File: src/rtl/case_code_encoder_if.sv
// Stream interface for case_code_encoder.
//   in_valid / in_ready / in_t        : upstream 3-bit value handshake
//   out_valid / out_ready / out_cond  : downstream 4-bit condition code handshake
// slave  : encoder side (accepts in_t, produces out_cond)
// master : environment side (produces in_t, consumes out_cond)
interface case_code_encoder_if;
   logic       in_valid;
   logic       in_ready;
   logic [2:0] in_t;
   logic       out_valid;
   logic       out_ready;
   logic [3:0] out_cond;

   modport slave (
      input  in_valid, in_t, out_ready,
      output in_ready, out_valid, out_cond
   );

   modport master (
      output in_valid, in_t, out_ready,
      input  in_ready, out_valid, out_cond
   );
endinterface

File: src/rtl/case_code_encoder.sv
// case_code_encoder: encodes a 3-bit value t into a 4-bit condition code
// {~t, 1'b0} through a 2-entry FIFO, and can run a self-check sweep that
// pushes all 8 codes and compares the value returned by the downstream
// decoder (chk_t) CHECK_LAT cycles after each output handshake.
// Ports:
//   clk, reset   : rising-edge clock, synchronous active-high reset
//   bus          : stream interface (slave modport), in_t in / out_cond out
//   sweep_start  : request a sweep (accepted only in IDLE with FIFO empty)
//   sweep_busy   : sweep in progress (SEND or DRAIN)
//   sweep_done   : one-cycle pulse when the sweep completes
//   chk_t        : decoder return value, only looked at during a sweep
//   err_count    : saturating sweep mismatch count
//
// state | meaning
// IDLE  | normal streaming, in_ready may be high
// SEND  | sweep: push t = 7 - i while FIFO has room
// DRAIN | sweep: all 8 pushed, waiting for the remaining checks
// DONE  | sweep finished, sweep_done pulses for one cycle
module case_code_encoder #(
   parameter int CHECK_LAT = 1
) (
   input  logic                 clk,
   input  logic                 reset,
   case_code_encoder_if.slave   bus,
   input  logic                 sweep_start,
   output logic                 sweep_busy,
   output logic                 sweep_done,
   input  logic [2:0]           chk_t,
   output logic [3:0]           err_count
);

   localparam int LAST = CHECK_LAT - 1;

   typedef enum logic [1:0] {IDLE, SEND, DRAIN, DONE} state_t;

   state_t     state, state_nxt;

   logic [2:0] mem [2];
   logic       wr_ptr, rd_ptr;
   logic [1:0] count;
   logic       full, empty;
   logic       ready_en;
   logic       push, pop, ext_push;
   logic [2:0] push_t;
   logic [2:0] head_t;

   logic [2:0] idx;
   logic       sweep_push;
   logic       sweep_accept;

   logic       chk_v  [CHECK_LAT];
   logic [2:0] chk_tq [CHECK_LAT];
   logic       chk_fire;
   logic [3:0] chk_left;
   logic       track;

   assign full   = (count == 2'd2);
   assign empty  = (count == 2'd0);
   assign head_t = mem[rd_ptr];

   // A sweep_start that will be accepted this cycle blocks the external push,
   // so the FIFO only ever holds sweep entries while a sweep runs.
   assign bus.in_ready  = ready_en && (state == IDLE) && !full && !(sweep_start && empty);
   assign bus.out_valid = !empty;
   assign bus.out_cond  = empty ? 4'h0 : {~head_t, 1'b0};

   assign ext_push = bus.in_valid && bus.in_ready;
   assign push     = ext_push || sweep_push;
   assign push_t   = sweep_push ? ~idx : bus.in_t;
   assign pop      = bus.out_valid && bus.out_ready;

   assign track    = pop && sweep_busy;
   assign chk_fire = chk_v[LAST] && sweep_busy;

   always_ff @(posedge clk) begin
      if (reset) begin
         state <= IDLE;
      end else begin
         state <= state_nxt;
      end
   end

   always_comb begin
      state_nxt    = state;
      sweep_push   = 1'b0;
      sweep_accept = 1'b0;
      sweep_busy   = 1'b0;
      sweep_done   = 1'b0;
      case (state)
         IDLE: begin
            if (sweep_start && empty) begin
               sweep_accept = 1'b1;
               state_nxt    = SEND;
            end
         end
         SEND: begin
            sweep_busy = 1'b1;
            if (!full) begin
               sweep_push = 1'b1;
               if (idx == 3'd7) begin
                  state_nxt = DRAIN;
               end
            end
         end
         DRAIN: begin
            sweep_busy = 1'b1;
            if (chk_fire && (chk_left == 4'd1)) begin
               state_nxt = DONE;
            end
         end
         DONE: begin
            sweep_done = 1'b1;
            state_nxt  = IDLE;
         end
         default: state_nxt = IDLE;
      endcase
   end

   // ready_en keeps in_ready low during reset and for no longer than the
   // first cycle after it.
   always_ff @(posedge clk) begin
      if (reset) begin
         ready_en <= 1'b0;
         wr_ptr   <= 1'b0;
         rd_ptr   <= 1'b0;
         count    <= 2'd0;
      end else begin
         ready_en <= 1'b1;
         if (push) begin
            wr_ptr <= ~wr_ptr;
         end
         if (pop) begin
            rd_ptr <= ~rd_ptr;
         end
         case ({push, pop})
            2'b10:   count <= count + 2'd1;
            2'b01:   count <= count - 2'd1;
            default: count <= count;
         endcase
      end
   end

   always_ff @(posedge clk) begin
      if (push) begin
         mem[wr_ptr] <= push_t;
      end
   end

   // Sweep index and remaining-checks down-counter.
   always_ff @(posedge clk) begin
      if (reset) begin
         idx      <= 3'd0;
         chk_left <= 4'd0;
      end else begin
         if (sweep_accept) begin
            idx <= 3'd0;
         end else if (sweep_push) begin
            idx <= idx + 3'd1;
         end
         if (sweep_accept) begin
            chk_left <= 4'd8;
         end else if (chk_fire) begin
            chk_left <= chk_left - 4'd1;
         end
      end
   end

   // Check pipeline: stage 0 captures the popped t; the last stage lines up
   // with the cycle in which the decoder result is due on chk_t.
   always_ff @(posedge clk) begin
      if (reset) begin
         for (int k = 0; k < CHECK_LAT; k++) begin
            chk_v[k]  <= 1'b0;
            chk_tq[k] <= 3'd0;
         end
      end else begin
         chk_v[0]  <= track;
         chk_tq[0] <= head_t;
         for (int k = 1; k < CHECK_LAT; k++) begin
            chk_v[k]  <= chk_v[k-1];
            chk_tq[k] <= chk_tq[k-1];
         end
      end
   end

   always_ff @(posedge clk) begin
      if (reset) begin
         err_count <= 4'd0;
      end else if (sweep_accept) begin
         err_count <= 4'd0;
      end else if (chk_fire && (chk_t != chk_tq[LAST]) && (err_count != 4'd15)) begin
         err_count <= err_count + 4'd1;
      end
   end

endmodule

File: src/flat_wrapper.sv
// flat-port wrapper written by rule: the top's interface ports become plain ports
module case_code_encoder_flat 
#(
   parameter int CHECK_LAT = 1
)
  (clk, reset, sweep_start, sweep_busy, sweep_done, chk_t, err_count, bus_in_valid, bus_in_t, bus_out_ready, bus_in_ready, bus_out_valid, bus_out_cond);
  case_code_encoder_if bus_i ();
  input  logic clk;
  input  logic reset;
  input  logic sweep_start;
  output logic sweep_busy;
  output logic sweep_done;
  input  logic [2:0] chk_t;
  output logic [3:0] err_count;
  input wire logic [$bits(bus_i.in_valid)-1:0] bus_in_valid;
  input wire logic [$bits(bus_i.in_t)-1:0] bus_in_t;
  input wire logic [$bits(bus_i.out_ready)-1:0] bus_out_ready;
  output wire logic [$bits(bus_i.in_ready)-1:0] bus_in_ready;
  output wire logic [$bits(bus_i.out_valid)-1:0] bus_out_valid;
  output wire logic [$bits(bus_i.out_cond)-1:0] bus_out_cond;
  assign bus_i.in_valid = bus_in_valid;
  assign bus_i.in_t = bus_in_t;
  assign bus_i.out_ready = bus_out_ready;
  assign bus_in_ready = bus_i.in_ready;
  assign bus_out_valid = bus_i.out_valid;
  assign bus_out_cond = bus_i.out_cond;
  case_code_encoder #(.CHECK_LAT(CHECK_LAT)) u_core (.clk(clk), .reset(reset), .bus(bus_i), .sweep_start(sweep_start), .sweep_busy(sweep_busy), .sweep_done(sweep_done), .chk_t(chk_t), .err_count(err_count));
endmodule
File: config.mk
export PLATFORM = ihp-sg13g2
export DESIGN_NAME = case_code_encoder_flat
export DESIGN_NICKNAME = d
export VERILOG_FILES = /design/src/rtl/case_code_encoder_if.sv /design/src/rtl/case_code_encoder.sv /design/src/flat_wrapper.sv
export SDC_FILE = /design/constraint.sdc
export NUM_CORES = 1
export LEC_CHECK = 0
export BUFFER_PORTS_ARGS = -buffer_cell sg13g2_buf_1
export CELL_PAD_IN_SITES_DETAIL_PLACEMENT = 2
export CELL_PAD_IN_SITES_GLOBAL_PLACEMENT = 2
export CORE_MARGIN = 25
export CORE_UTILIZATION = 34
export DETAILED_ROUTE_END_ITERATION = 16
export PLACE_DENSITY = 0.77
export SYNTH_ARGS = -nofsm -noshare
export SYNTH_HDL_FRONTEND = slang
export SYNTH_SLANG_ARGS = --single-unit
File: constraint.sdc
create_clock -name clk -period 1 [get_ports clk]
set_input_delay 0.2 -clock clk [delete_from_list [all_inputs] [get_ports clk]]
set_output_delay 0.2 -clock clk [all_outputs]
set_load 0.1 [all_outputs]
File: ihp-sg13g2_excerpts/config.mk
# Some lines of ihp-sg13g2/config.mk
# The design's config.mk overrides what is set with ?=.
export DONT_USE_CELLS += \
sg13g2_lgcp_1 \
sg13g2_sighold \
sg13g2_slgcp_1 \
sg13g2_dfrbp_2
export CORE_MARGIN ?= 17.5
export PLACE_DENSITY ?= 0.65
export MIN_ROUTING_LAYER    ?= Metal2
export MAX_ROUTING_LAYER    ?= Metal5
File: ihp-sg13g2_excerpts/tech.lef
# Some lines of ihp-sg13g2/lef/sg13g2_tech.lef
LAYER Metal2
  TYPE ROUTING ;
  DIRECTION VERTICAL ;
  PITCH 0.48 ;
  WIDTH 0.20 ;
END Metal2
LAYER Metal3
  TYPE ROUTING ;
  DIRECTION HORIZONTAL ;
  PITCH 0.42 ;
  WIDTH 0.20 ;
END Metal3
LAYER Metal4
  TYPE ROUTING ;
  DIRECTION VERTICAL ;
  PITCH 0.48 ;
  WIDTH 0.20 ;
END Metal4
LAYER Metal5
  TYPE ROUTING ;
  DIRECTION HORIZONTAL ;
  PITCH 0.42 ;
  WIDTH 0.20 ;
END Metal5
# Some lines of ihp-sg13g2/lef/sg13g2_stdcell.lef
SITE CoreSite
  CLASS CORE ;
  SIZE 0.48 BY 3.78 ;
END CoreSite
File: ihp-sg13g2_excerpts/setRC.tcl
# Some lines of ihp-sg13g2/setRC.tcl
# Resistance in kohm and capacitance in pF, per um of wire. Final timing uses extracted values instead.
set_layer_rc -layer Metal2 -resistance 2.53519E-03 -capacitance 1.69121E-04
set_layer_rc -layer Metal3 -resistance 1.54329E-03 -capacitance 1.82832E-04
set_layer_rc -layer Metal4 -resistance 6.31424E-04 -capacitance 1.66454E-04
set_layer_rc -layer Metal5 -resistance 6.84051E-04 -capacitance 8.57431E-05
set_wire_rc -signal -resistance 2.07259E-03 -capacitance 1.73072E-04
set_wire_rc -clock -resistance 2.48603E-03 -capacitance 1.44812E-04
File: ihp-sg13g2_excerpts/cells.lib
/* Parts of the Liberty data used for synthesis and timing (excerpt, values as in the source). It
   holds, for a selection of cell families, the type with the most instances after synthesis (run
   1). It also covers part of the worst setup path after synthesis (run 1). Delay tables are given
   for some arcs of that path, cut to the rows and columns near its slews and loads. Of an arc's
   conditions, only those that set its delay on the path are kept. The other tables are samples, cut
   to their first index points. Other cells, attributes and tables are omitted. */
/* ihp-sg13g2/lib/sg13g2_stdcell_typ_1p20V_25C.lib */
library (sg13g2_stdcell_typ_1p20V_25C) {
  delay_model : table_lookup;
  capacitive_load_unit (1,pf);
  leakage_power_unit : "1pW";
  time_unit : "1ns";
  voltage_unit : "1V";
  nom_temperature : 25;
  nom_voltage : 1.2;
  operating_conditions (sg13g2_stdcell_typ_1p20V_25C) {
    process : 1;
    temperature : 25;
    voltage : 1.2;
  }
  power_lut_template (POWER_7x7ds1) {
    variable_1 : input_transition_time;
    variable_2 : total_output_net_capacitance;
  }
  lu_table_template (TIMING_DELAY_7x7ds1) {
    variable_1 : input_net_transition;
    variable_2 : total_output_net_capacitance;
  }
  power_lut_template (passive_POWER_7x1ds1) {
    variable_1 : input_transition_time;
  }
  cell (sg13g2_dfrbpq_1) {
    area : 48.9888;
    cell_leakage_power : 510.516;
    pin (Q) {
      direction : "output";
      function : "IQ";
      max_capacitance : 0.3;
      timing () {
        related_pin : "CLK";
        timing_sense : non_unate;
        timing_type : rising_edge;
        cell_rise (TIMING_DELAY_7x7ds1) {
          index_1 ("0.0186, 0.0966");
          index_2 ("0.0234, 0.039, 0.0648");
          values ( \
            "0.221556, 0.264872, 0.336742", \
            "0.259702, 0.303134, 0.374646" \
          );
        }
      }
    }
    pin (CLK) {
      direction : "input";
      capacitance : 0.00276968;
      internal_power () {
        rise_power (passive_POWER_7x1ds1) {
          index_1 ("0.0186, 0.0966, 0.174");
          values ( \
            "0.0110468, 0.0106605, 0.0106869" \
          );
        }
      }
    }
    pin (D) {
      direction : "input";
      capacitance : 0.00141962;
    }
    pin (RESET_B) {
      direction : "input";
      capacitance : 0.00508666;
    }
    ff (IQ,IQN) {
      clear : "RESET_B'";
      clocked_on : "CLK";
      next_state : "D";
    }
  }
  cell (sg13g2_inv_1) {
    area : 5.4432;
    cell_leakage_power : 63.0032;
    pin (Y) {
      direction : "output";
      function : "!(A)";
      max_capacitance : 0.3;
    }
    pin (A) {
      direction : "input";
      capacitance : 0.00286745;
    }
  }
  cell (sg13g2_mux2_1) {
    area : 18.144;
    cell_leakage_power : 246.339;
    pin (X) {
      direction : "output";
      function : "(!S*A0)+(S*A1)";
      max_capacitance : 0.3;
      timing () {
        related_pin : "S";
        timing_sense : negative_unate;
        timing_type : combinational;
        when : "(A0 * !A1)";
        cell_fall (TIMING_DELAY_7x7ds1) {
          index_1 ("0.0186, 0.0966, 0.174");
          index_2 ("0.001, 0.0234");
          values ( \
            "0.138607, 0.204684", \
            "0.171992, 0.237997", \
            "0.193266, 0.259153" \
          );
        }
      }
    }
    pin (A0) {
      direction : "input";
      capacitance : 0.00278055;
    }
    pin (A1) {
      direction : "input";
      capacitance : 0.00288461;
    }
    pin (S) {
      direction : "input";
      capacitance : 0.00505031;
    }
  }
  cell (sg13g2_nand2_2) {
    area : 10.8864;
    pin (Y) {
      direction : "output";
      function : "!(A*B)";
      max_capacitance : 0.6;
      timing () {
        related_pin : "B";
        timing_sense : negative_unate;
        timing_type : combinational;
        cell_fall (TIMING_DELAY_7x7ds1) {
          index_1 ("0.6408, 1.263");
          index_2 ("0.001, 0.0468, 0.078");
          values ( \
            "0.109149, 0.33448, 0.431088", \
            "0.141235, 0.454795, 0.580609" \
          );
        }
      }
    }
    pin (A) {
      direction : "input";
      capacitance : 0.00559162;
    }
    pin (B) {
      direction : "input";
      capacitance : 0.00571313;
    }
  }
  cell (sg13g2_nor2_1) {
    area : 7.2576;
    cell_leakage_power : 82.9235;
    pin (Y) {
      direction : "output";
      function : "!(A+B)";
      max_capacitance : 0.3;
      internal_power () {
        related_pin : "B";
        rise_power (POWER_7x7ds1) {
          index_1 ("0.0186, 0.0966");
          index_2 ("0.001, 0.0234");
          values ( \
            "0.00214703, 0.00254861", \
            "0.00206685, 0.00230515" \
          );
        }
      }
    }
    pin (A) {
      direction : "input";
      capacitance : 0.00304068;
    }
    pin (B) {
      direction : "input";
      capacitance : 0.00291906;
    }
  }
  cell (sg13g2_nor2b_1) {
    area : 9.072;
    pin (Y) {
      direction : "output";
      function : "!(A+!B_N)";
      max_capacitance : 0.3;
      timing () {
        related_pin : "B_N";
        timing_sense : positive_unate;
        timing_type : combinational;
        cell_fall (TIMING_DELAY_7x7ds1) {
          index_1 ("0.0186, 0.0966");
          index_2 ("0.001, 0.0234, 0.039");
          values ( \
            "0.0589287, 0.112919, 0.147915", \
            "0.0923238, 0.147495, 0.182569" \
          );
        }
      }
    }
    pin (A) {
      direction : "input";
      capacitance : 0.00292348;
    }
    pin (B_N) {
      direction : "input";
      capacitance : 0.00226593;
    }
  }
  cell (sg13g2_nor3_1) {
    area : 9.072;
    pin (Y) {
      direction : "output";
      function : "!(A+B+C)";
      max_capacitance : 0.3;
      timing () {
        related_pin : "B";
        timing_sense : negative_unate;
        timing_type : combinational;
        cell_rise (TIMING_DELAY_7x7ds1) {
          index_1 ("0.174, 0.3294, 0.6408");
          index_2 ("0.001, 0.0234");
          values ( \
            "0.112423, 0.325133", \
            "0.133441, 0.375226", \
            "0.161297, 0.45986" \
          );
        }
      }
    }
    pin (A) {
      direction : "input";
      capacitance : 0.00301098;
    }
    pin (B) {
      direction : "input";
      capacitance : 0.00302226;
    }
    pin (C) {
      direction : "input";
      capacitance : 0.00289876;
    }
  }
  cell (sg13g2_xor2_1) {
    area : 14.5152;
    pin (X) {
      direction : "output";
      function : "(A^B)";
      max_capacitance : 0.3;
      timing () {
        related_pin : "A";
        timing_sense : positive_unate;
        timing_type : combinational;
        when : "!B";
        cell_rise (TIMING_DELAY_7x7ds1) {
          index_1 ("0.0186, 0.0966, 0.174, 0.3294");
          index_2 ("0.108, 0.18, 0.3");
          values ( \
            "0.694123, 1.10901, 1.8009", \
            "0.731002, 1.14627, 1.83807", \
            "0.755481, 1.17018, 1.86198", \
            "0.790967, 1.2063, 1.8977" \
          );
        }
      }
    }
    pin (A) {
      direction : "input";
      capacitance : 0.00574527;
    }
    pin (B) {
      direction : "input";
      capacitance : 0.00513561;
    }
  }
}
The excerpt's cells in the synthesized netlist (run 1)
{"cell_type": "dfrbpq_1", "n": 29, "total_area_um2": 1420.7}
{"cell_type": "nor2_1", "n": 23, "total_area_um2": 166.9}
{"cell_type": "inv_1", "n": 11, "total_area_um2": 59.9}
{"cell_type": "mux2_1", "n": 9, "total_area_um2": 163.3}
{"cell_type": "nor3_1", "n": 9, "total_area_um2": 81.6}
{"cell_type": "xor2_1", "n": 7, "total_area_um2": 101.6}
{"cell_type": "nor2b_1", "n": 2, "total_area_um2": 18.1}
{"cell_type": "nand2_2", "n": 1, "total_area_um2": 10.9}
{"cell_type": "types not in the excerpt (22)", "n": 60, "total_area_um2": 653.1}
{"cell_type": "total", "n": 151, "total_area_um2": 2676.2}

Cell delays on the worst setup path before layout (run 1)
Ideal clock, no wire load.
{"block": "synth_launch", "path_type": "register to register", "launch_clk_at_ns": 0.0000}
{"cell_type": "dfrbpq_1", "pins": "CLK -> Q", "edges": "rise -> rise", "in_slew_ns": 0.0000, "fanout": 8, "load_cap_pF": 0.0291, "arc_delay_ns": 0.2282}
{"cell_type": "xor2_1", "pins": "A -> X", "edges": "rise -> rise", "in_slew_ns": 0.1258, "fanout": 3, "load_cap_pF": 0.1089, "arc_delay_ns": 0.7453}
{"cell_type": "nand2_2", "pins": "B -> Y", "edges": "rise -> fall", "in_slew_ns": 0.9107, "fanout": 7, "load_cap_pF": 0.0255, "arc_delay_ns": 0.2642}
{"cell_type": "nor3_1", "pins": "B -> Y", "edges": "fall -> rise", "in_slew_ns": 0.1959, "fanout": 1, "load_cap_pF": 0.0051, "arc_delay_ns": 0.1550}
{"cell_type": "mux2_1", "pins": "S -> X", "edges": "rise -> fall", "in_slew_ns": 0.1215, "fanout": 1, "load_cap_pF": 0.0022, "arc_delay_ns": 0.1825}
{"cell_type": "nor2b_1", "pins": "B_N -> Y", "edges": "fall -> fall", "in_slew_ns": 0.0458, "fanout": 1, "load_cap_pF": 0.0014, "arc_delay_ns": 0.0716}
{"block": "synth_capture", "arrival_time_ns": 1.6467, "t_required_ns": 0.8776, "slack_ns": -0.7691}

==> out/results.txt, run 1 <==
DR vias: 1,328
Critical Path RT: 0.80 ns
CTS tree: built
global placer's final weighted congestion: 0.490
clk buf depth: 2
count leader, synth: dfrbpq_1
CTS buffer count: 9
FF-to-FF path depth: 6
Post-Syn Area per Cell: 17.7 um2
CP Capture Point: sweep_busy
vias in the first global route: 1,401
R2R Path End: u_core.mem[1][0]
Cell variety after synth: 30
kind of critical path: reg -> out
share of the synthesized area in the top cell type: 0.531
Core Rows: 23
power per cell area: 943 nW/um2
run status: complete, but fails checks
drt first pass iters: 4
R2R setup slack: -0.10 ns
simple-gate share of the synthesized area: 0.228
Synth Flop Type: dfrbpq_1
Die Width: 139 um
routed wire length: 6920 um
largest net degree at the start of global routing: 9
area leader, netlist: dfrbpq_1
FF+latch count, synth: 29
Core Footprint: 7640 um2
Hold WC Path Type: in -> reg
area growth from synthesis to layout: 43.6%
max-fanout violation count: 0
fin worst setup slack: -0.121 ns
# DRC: 0
Initial Utilization: 0.350
Peak supply drop: 0.00851 V
Post-Synthesis Cells: 151
Setup crit start: u_core.state[1]
Max Cap Viol: 0
hold_sp: reset
Critical Path Fanout Max: 5
I/O Pins: 23
Final Skew: 0.00738 ns
Worst-Skew Late Latency: 0.22 ns
ANT cells: 0
clk slew on worst S/H paths: 0.04 ns
Util after Layout: 0.503
xor/xnor share of the synthesized area: 0.0597
PortBufs: 21
DRT iter0 DRCs: 82
top cells by count, synth: dfrbpq_1 (29), nor2_1 (23), inv_1 (11)
remaining global-route overflow: 0
vias per inst: 5.19
CTS Sinks: 29
synth warn: 1
synth top area cells: dfrbpq_1 (53%), nor2_1 (6.2%), mux2_1 (6.1%)
fin cells: 256
sequential element share of the synthesized area: 0.531
routed len/inst: 27.0 um
initial antenna violation count: 0
Critical Path AT: 0.92 ns
# setup viols final: 25
P_leak: 253 nW
mapped cell area: 2680 um2
fraction of layout cells with a size suffix above 1: 0.270
Pins Over Slew Limit: 0
Tapcell Cnt: 0
compound-gate portion of the synthesized area: 0.0624
post-DP HPWL: 4650 um
global-route wire length before repair: 9930 um
die area: 19,200 um2
failing checks: setup timing
post-route antenna net violation count: 0
H-tree Lvls: 3
Power Total: 3.63 mW
largest family of logic cells by synthesized area: simple AND/OR/NAND/NOR gates
hold_buf cts: 0
total track usage: 0.0480
setup tns final: -1.42 ns
Final Hold Viols: 0
Final Hold Slack: 0.217 ns
period utilization: 1.12
fill count: 491
RSZ-0062 raised after global routing: true
fmax: 0.892 GHz
Rel. slew slack: 0.906
Tmin final: 1.12 ns
Die Ht: 139 um
Root Driver: buf_4
Worst setup EP type: output port
r2r startpoint: u_core.count[0]
mux cell area share after synthesis: 0.0834
Least-Margin Pin Slew: 0.236 ns
nets@finish: 262
Post-Place Cells: 216
Startpoint Class: register
## metal layers
layer | track usage | vias up | wire (um)
Metal1 | - | 712 | -
Metal2 | 0.136 | 600 | 4380
Metal3 | 0.0648 | 16 | 2440
Metal4 | 0 | 0 | 92
Metal5 | 0 | - | 0
## worst min-delay path by stage
stage / end / slack [ns] / depth (start not counted)
after floorplan: u_core.chk_left[3] / 0.30 / 2
after global placement: u_core.err_count[3] / 0.29 / 2
after detailed placement: u_core.mem[0][1] / 0.32 / 1
after CTS: u_core.count[0] / 0.20 / 2
after global routing: u_core.count[0] / 0.22 / 2
final: u_core.count[0] / 0.22 / 2
## placed cells by master, fill, tap and decap left out, drive strengths merged
master,count
a21oi,5
tielo,1
tiehi,29
nor2b,3
dfrbpq,29
nand2b,3
a221oi,3
mux2,12
o21ai,6
and2,6
nor4,2
inv,14
nand3,2
buf,77
a22oi,1
nor3,9
and3,4
nand2,10
xnor2,4
a21o,1
nor2,24
xor2,7
or4,2
nand3b,2
## final cells by class
cell class                      count  area (um2)  share of cell area
Clock inverter                      3        16.3             0.00425
Sequential cell                    29        1430               0.372
Inverter                           11        76.2              0.0198
Tie cell                           30         218              0.0567
Timing Repair Buffer               64         682               0.178
Multi-Input combinational cell    106        1260               0.328
Clock buffer                       13         160              0.0415
## worst max-delay path: stages (launching register included)
cell and delay [ns]:
dfrbpq_2 0.23, xor2_1 0.22, buf_2 0.14, buf_8 0.11
## registers in the layout, summed over array words and instances (netlist names), 2 cells and up, named ones only
signal and count:
u_core.mem 6, u_core.count 2, u_core.state 2, u_core.err_count 4, u_core.chk_left 4, u_core.idx 3
u_core.chk_tq 3
## kinds of logic (layout without fill, tap and decap cells)
logic type                Yosys count  count (layout)
muxes                              12              12
buffers and inverters              14              91
and+or+nand+nor                    67              67
DFF                                29              29
xor gates and xnor gates           11              11
other                               2              30
AOI/OAI and AO/OA                  16              16
## power breakdown
group | internal, mW | switching [mW]
logic | 0.449 | 0.544
clock network | 0.382 | 0.302
registers | 1.86 | 0.0874
total | 2.69 | 0.933
## repair_timing
item | CTS | global route
endpoints found under the hold margin | 0 | 0
pin swaps | 15 | 15
resized for setup | 17 | 20
setup endpoints to repair | 25 | 30
setup buffers | 15 | 10
gates cloned | 0 | 0
## stage by stage
step / instance area (um2) / setup slack [ns]
6_report: 3840 / -0.121
5_1_grt: 3840 / -0.183
4_1_cts: 3680 / -0.0914
2_1_floorplan: 2910 / -0.703
3_5_place_dp: 3300 / -0.0622
3_3_place_gp: 3300 / -0.00683
(Power assumes the default switching activity.)
==> run 2: changes to the inputs <==
ABC_CLOCK_PERIOD_IN_PS = 1000   (was not set)
CORE_ASPECT_RATIO = 0.6   (was not set)
MAX_ROUTING_LAYER = Metal4   (was not set)
==> out/results.txt, run 2 (synthesis results as in run 1) <==
busiest grt layer: Metal2
Worst-Skew Late Latency: 0.23 ns
post-route antenna net violation count: 0
Util after Layout: 0.528
Worst setup EP type: output port
Die Width: 165 um
slowest CP cell: dfrbpq_2
clk buf depth: 2
DR vias: 1,320
fmax: 0.914 GHz
CTS tree: built
CTS Sinks: 29
Critical Path Fanout Max: 4
total track usage: 0.0656
Tapcell Cnt: 0
area growth from synthesis to layout: 44.1%
biggest regs: u_core.mem (6), u_core.chk_left (4), u_core.err_count (4)
global placer's final weighted congestion: 0.587
Power Total: 3.67 mW
post-DP HPWL: 4680 um
Multi-input gate area: 1240 um2
Metal4 Use GR: 0
max-fanout violation count: 0
initial antenna violation count: 0
Core Rows: 17
# setup viols final: 23
Final Skew: 0.00916 ns
run status: complete, but fails checks
vias in the first global route: 1,412
nets@finish: 262
failing checks: setup timing
# DRC: 0
most frequent cells in the layout: buf_1 (40), tiehi (29), dfrbpq_1 (24), nor2_1 (15), buf_2 (14)
routed len/inst: 27.3 um
Max Cap Viol: 0
fill count: 453
vias per inst: 5.16
Reg area: 1430 um2
Pins Over Slew Limit: 0
fin worst setup slack: -0.0943 ns
GRT Metal2 Usage: 0.127
Hold WC Path Type: in -> reg
Top reg by flops: u_core.mem
crit-path max cell delay: 0.20 ns
Peak supply drop: 0.0133 V
global-route wire length before repair: 9890 um
kind of critical path: reg -> out
power per cell area: 952 nW/um2
Critical Path AT: 0.89 ns
largest net degree at the start of global routing: 9
CTS buffer count: 9
P_leak: 237 nW
fraction of layout cells with a size suffix above 1: 0.273
drt first pass iters: 4
DRT iter0 DRCs: 75
routed wire length: 6980 um
Least-Margin Pin Slew: 0.217 ns
H-tree Lvls: 3
RSZ-0062 raised after global routing: true
clk slew on worst S/H paths: 0.04 ns
Initial Utilization: 0.366
I/O Pins: 23
Die Ht: 119 um
Tmin final: 1.09 ns
period utilization: 1.09
die area: 19,500 um2
Core Footprint: 7310 um2
critical-path cell list: o21ai_1 -> buf_1 -> and3_1 -> buf_8
remaining global-route overflow: 0
Rel. slew slack: 0.913
Critical Path RT: 0.80 ns
max reg flops: 6
Root Driver: buf_4
Startpoint Class: register
ANT cells: 0
commonest non-fill, non-tap cell in the layout: buf_1
PortBufs: 21
Metal3 Use GR: 0.0692
Final Hold Viols: 0
## run 2: cell types whose count changed in the layout (fill, tap and decap cells not counted)
| cell | previous run | this run |
|---|---|---|
| a21oi_1 | 4 | 5 |
| a21oi_2 | 1 | 0 |
| buf_1 | 45 | 40 |
| buf_16 | 0 | 1 |
| buf_2 | 9 | 14 |
| buf_8 | 11 | 10 |
| nor2_1 | 12 | 15 |
| nor2_2 | 12 | 9 |
## run 2: power by group
group / switching (mW) / internal [mW]
clock: 0.319 / 0.382
sequential: 0.0919 / 1.86
combinational: 0.548 / 0.472
total: 0.958 / 2.71
## run 2: per-stage QoR
step,hold slack [ns],setup WS (ns),instances,setup TNS [ns],area (um2)
after floorplan,0.298,-0.703,179,-4.81,2910
after global placement,0.296,0.00855,217,0,3320
after detailed placement,0.312,-0.0552,217,-0.171,3320
after CTS,0.173,-0.0799,244,-0.312,3670
after global routing,0.175,-0.169,256,-2.80,3860
final,0.189,-0.0943,256,-0.857,3860
## run 2: critical path: cells and delay by family (launching register included)
| kind | cells | cell delay (ns) |
|---|---|---|
| flops | 1 | 0.20 |
| simple gates | 1 | 0.13 |
| buf+inv | 2 | 0.22 |
| compound gates | 1 | 0.13 |
## run 2: area by class of cell
cell class,instances,area share
sequential,29,0.371
clock buffer,13,0.0414
clock inverter,3,0.00423
multi-input combinational,106,0.323
tie,30,0.0564
inverter,11,0.0198
timing repair buffer,64,0.185
## run 2: worst paths after layout
path                                           from             endpoint  slack [ns]  depth (start not counted)
worst max-delay path                u_core.count[1]         bus_in_ready       -0.09                          4
worst min-delay path                          reset      u_core.state[1]        0.19                          2
worst max register to register      u_core.state[1]  u_core.err_count[1]       -0.08                          6
worst min register to register  u_core.err_count[3]  u_core.err_count[3]        0.32                          2
## run 2: metal layers
layer   wire length (um)  up-vias  part of all wire
Metal5                 0        -                 0
Metal2              4180      595              0.60
Metal4                84        0             0.012
Metal3              2720       18              0.39
Metal1                 -      707                 -
## run 2: what timing repair did
| item | in CTS | in global routing |
|---|---|---|
| setup buffers | 11 | 14 |
| hold buffers | 0 | 0 |
| pin swaps | 8 | 16 |
| setup endpoints to repair | 19 | 27 |
| gates resized for setup | 18 | 19 |
==> run 3: changes to the inputs <==
SKIP_LAST_GASP = 1   (was not set)
SLEW_MARGIN = 20   (was not set)
==> out/results.txt, run 3 (synthesis results as in run 1) <==
global placer's final weighted congestion: 0.587
drt first pass iters: 4
nets@finish: 260
Root Driver: buf_4
Die Ht: 119 um
Final Skew: 0.00869 ns
# DRC: 0
Rel. slew slack: 0.913
Die Width: 165 um
CTS Sinks: 29
routed len/inst: 26.4 um
CTS tree: built
Net Sw Frac: 0.257
sw power: 0.940 mW
Critical Path RT: 0.80 ns
most frequent cells in the layout: buf_1 (38), tiehi (29), dfrbpq_1 (24), nor2_1 (15), buf_2 (14)
hold path depth: 2
routed wire length: 6710 um
combinational power share: 0.275
biggest regs: u_core.mem (6), u_core.chk_left (4), u_core.err_count (4)
failing checks: setup timing
Critical Path AT: 0.91 ns
GRT Metal2 Usage: 0.126
period utilization: 1.11
ANT cells: 0
FF-to-FF path depth: 6
CTS buffer count: 9
clk buf depth: 2
P_int: 2.71 mW
Hold WC Path Type: in -> reg
busiest grt layer: Metal2
P_leak: 235 nW
I/O Pins: 23
DRT iter0 DRCs: 53
Tapcell Cnt: 0
kind of critical path: reg -> out
fmax: 0.897 GHz
area growth from synthesis to layout: 43.6%
PortBufs: 21
max reg flops: 6
vias per inst: 5.13
remaining global-route overflow: 0
R2R setup slack: -0.06 ns
Max Cap Viol: 0
run status: complete, but fails checks
Flop pwr share: 0.534
fraction of layout cells with a size suffix above 1: 0.276
Final Hold Viols: 0
post-route antenna net violation count: 0
hold_buf cts: 0
post-DP HPWL: 4680 um
Top reg by flops: u_core.mem
Least-Margin Pin Slew: 0.217 ns
Metal3 Use GR: 0.0692
H-tree Lvls: 3
initial antenna violation count: 0
Clk pwr share: 0.191
vias in the first global route: 1,411
Worst setup EP type: output port
die area: 19,500 um2
setup tns final: -0.819 ns
Startpoint Class: register
DR vias: 1,303
Core Footprint: 7310 um2
pre-CTS setup slack: -0.0552 ns
# setup viols final: 24
clk slew on worst S/H paths: 0.04 ns
max-fanout violation count: 0
Initial Utilization: 0.366
Critical Path Fanout Max: 4
Peak supply drop: 0.00755 V
Pins Over Slew Limit: 0
total track usage: 0.0655
RSZ-0062 raised after global routing: true
Core Rows: 17
power per cell area: 951 nW/um2
Metal4 Use GR: 0
Final Hold Slack: 0.180 ns
Worst-Skew Late Latency: 0.23 ns
fin worst setup slack: -0.115 ns
largest net degree at the start of global routing: 9
Tmin final: 1.11 ns
commonest non-fill, non-tap cell in the layout: buf_1
global-route wire length before repair: 9870 um
-- run 3: changes by cell type in the layout (fill, tap and decap cells not counted) --
| cell | delta |
|---|---|
| buf_1 | -2 |
-- run 3: final cells by class --
type	instances	area (um2)
clock buffers	13	160
multi-input cells	106	1240
tie cells	30	218
clock inverters	3	16.3
inverters	11	76.2
repair buffers	62	699
flip-flops and latches	29	1430
fillers	461	3470
-- run 3: worst paths after layout --
| path | to | from |
|---|---|---|
| worst max-delay path | bus_in_ready | u_core.count[1] |
| worst min-delay path | u_core.state[1] | reset |
| worst max register to register | u_core.mem[0][0] | u_core.count[1] |
| worst min register to register | u_core.err_count[3] | u_core.err_count[3] |
-- run 3: through the flow --
| step | total power [mW] | util | instances | instance area, um2 |
|---|---|---|---|---|
| after detailed placement | 2.84 | 0.454 | 217 | 3320 |
| final | 3.65 | 0.526 | 254 | 3840 |
| after floorplan | 2.53 | - | 179 | 2910 |
| after global routing | 3.84 | 0.526 | 254 | 3840 |
| after global placement | 2.80 | 0.454 | 217 | 3320 |
| after CTS | 3.61 | 0.499 | 244 | 3650 |
-- run 3: timing repair --
| action | 4_1_cts | 5_1_grt |
|---|---|---|
| setup buffers | 11 | 12 |
| setup endpoints to repair | 19 | 27 |
| gates resized for setup | 15 | 22 |
| pin swaps | 6 | 13 |
-- run 3: worst max-delay path, cell delays in order (launching register included) --
cell,delay (ns)
dfrbpq_2,0.20
o21ai_1,0.14
buf_1,0.10
and3_1,0.13
buf_8,0.12
-- run 3: routing by layer --
layer   wire (um)  vias to the layer above
Metal1          -                      702
Metal2       3960                      580
Metal3       2650                       21
Metal4        102                        0
Metal5          0                        -
-- run 3: power groups by stage --
stage / clock network, mW / registers (mW) / logic (mW)
final: 0.697 / 1.95 / 1.01
after global routing: 0.780 / 1.97 / 1.09
after CTS: 0.718 / 1.95 / 0.938
after detailed placement: 0 / 1.97 / 0.869
after global placement: 0 / 1.96 / 0.840
after floorplan: 0 / 1.93 / 0.590
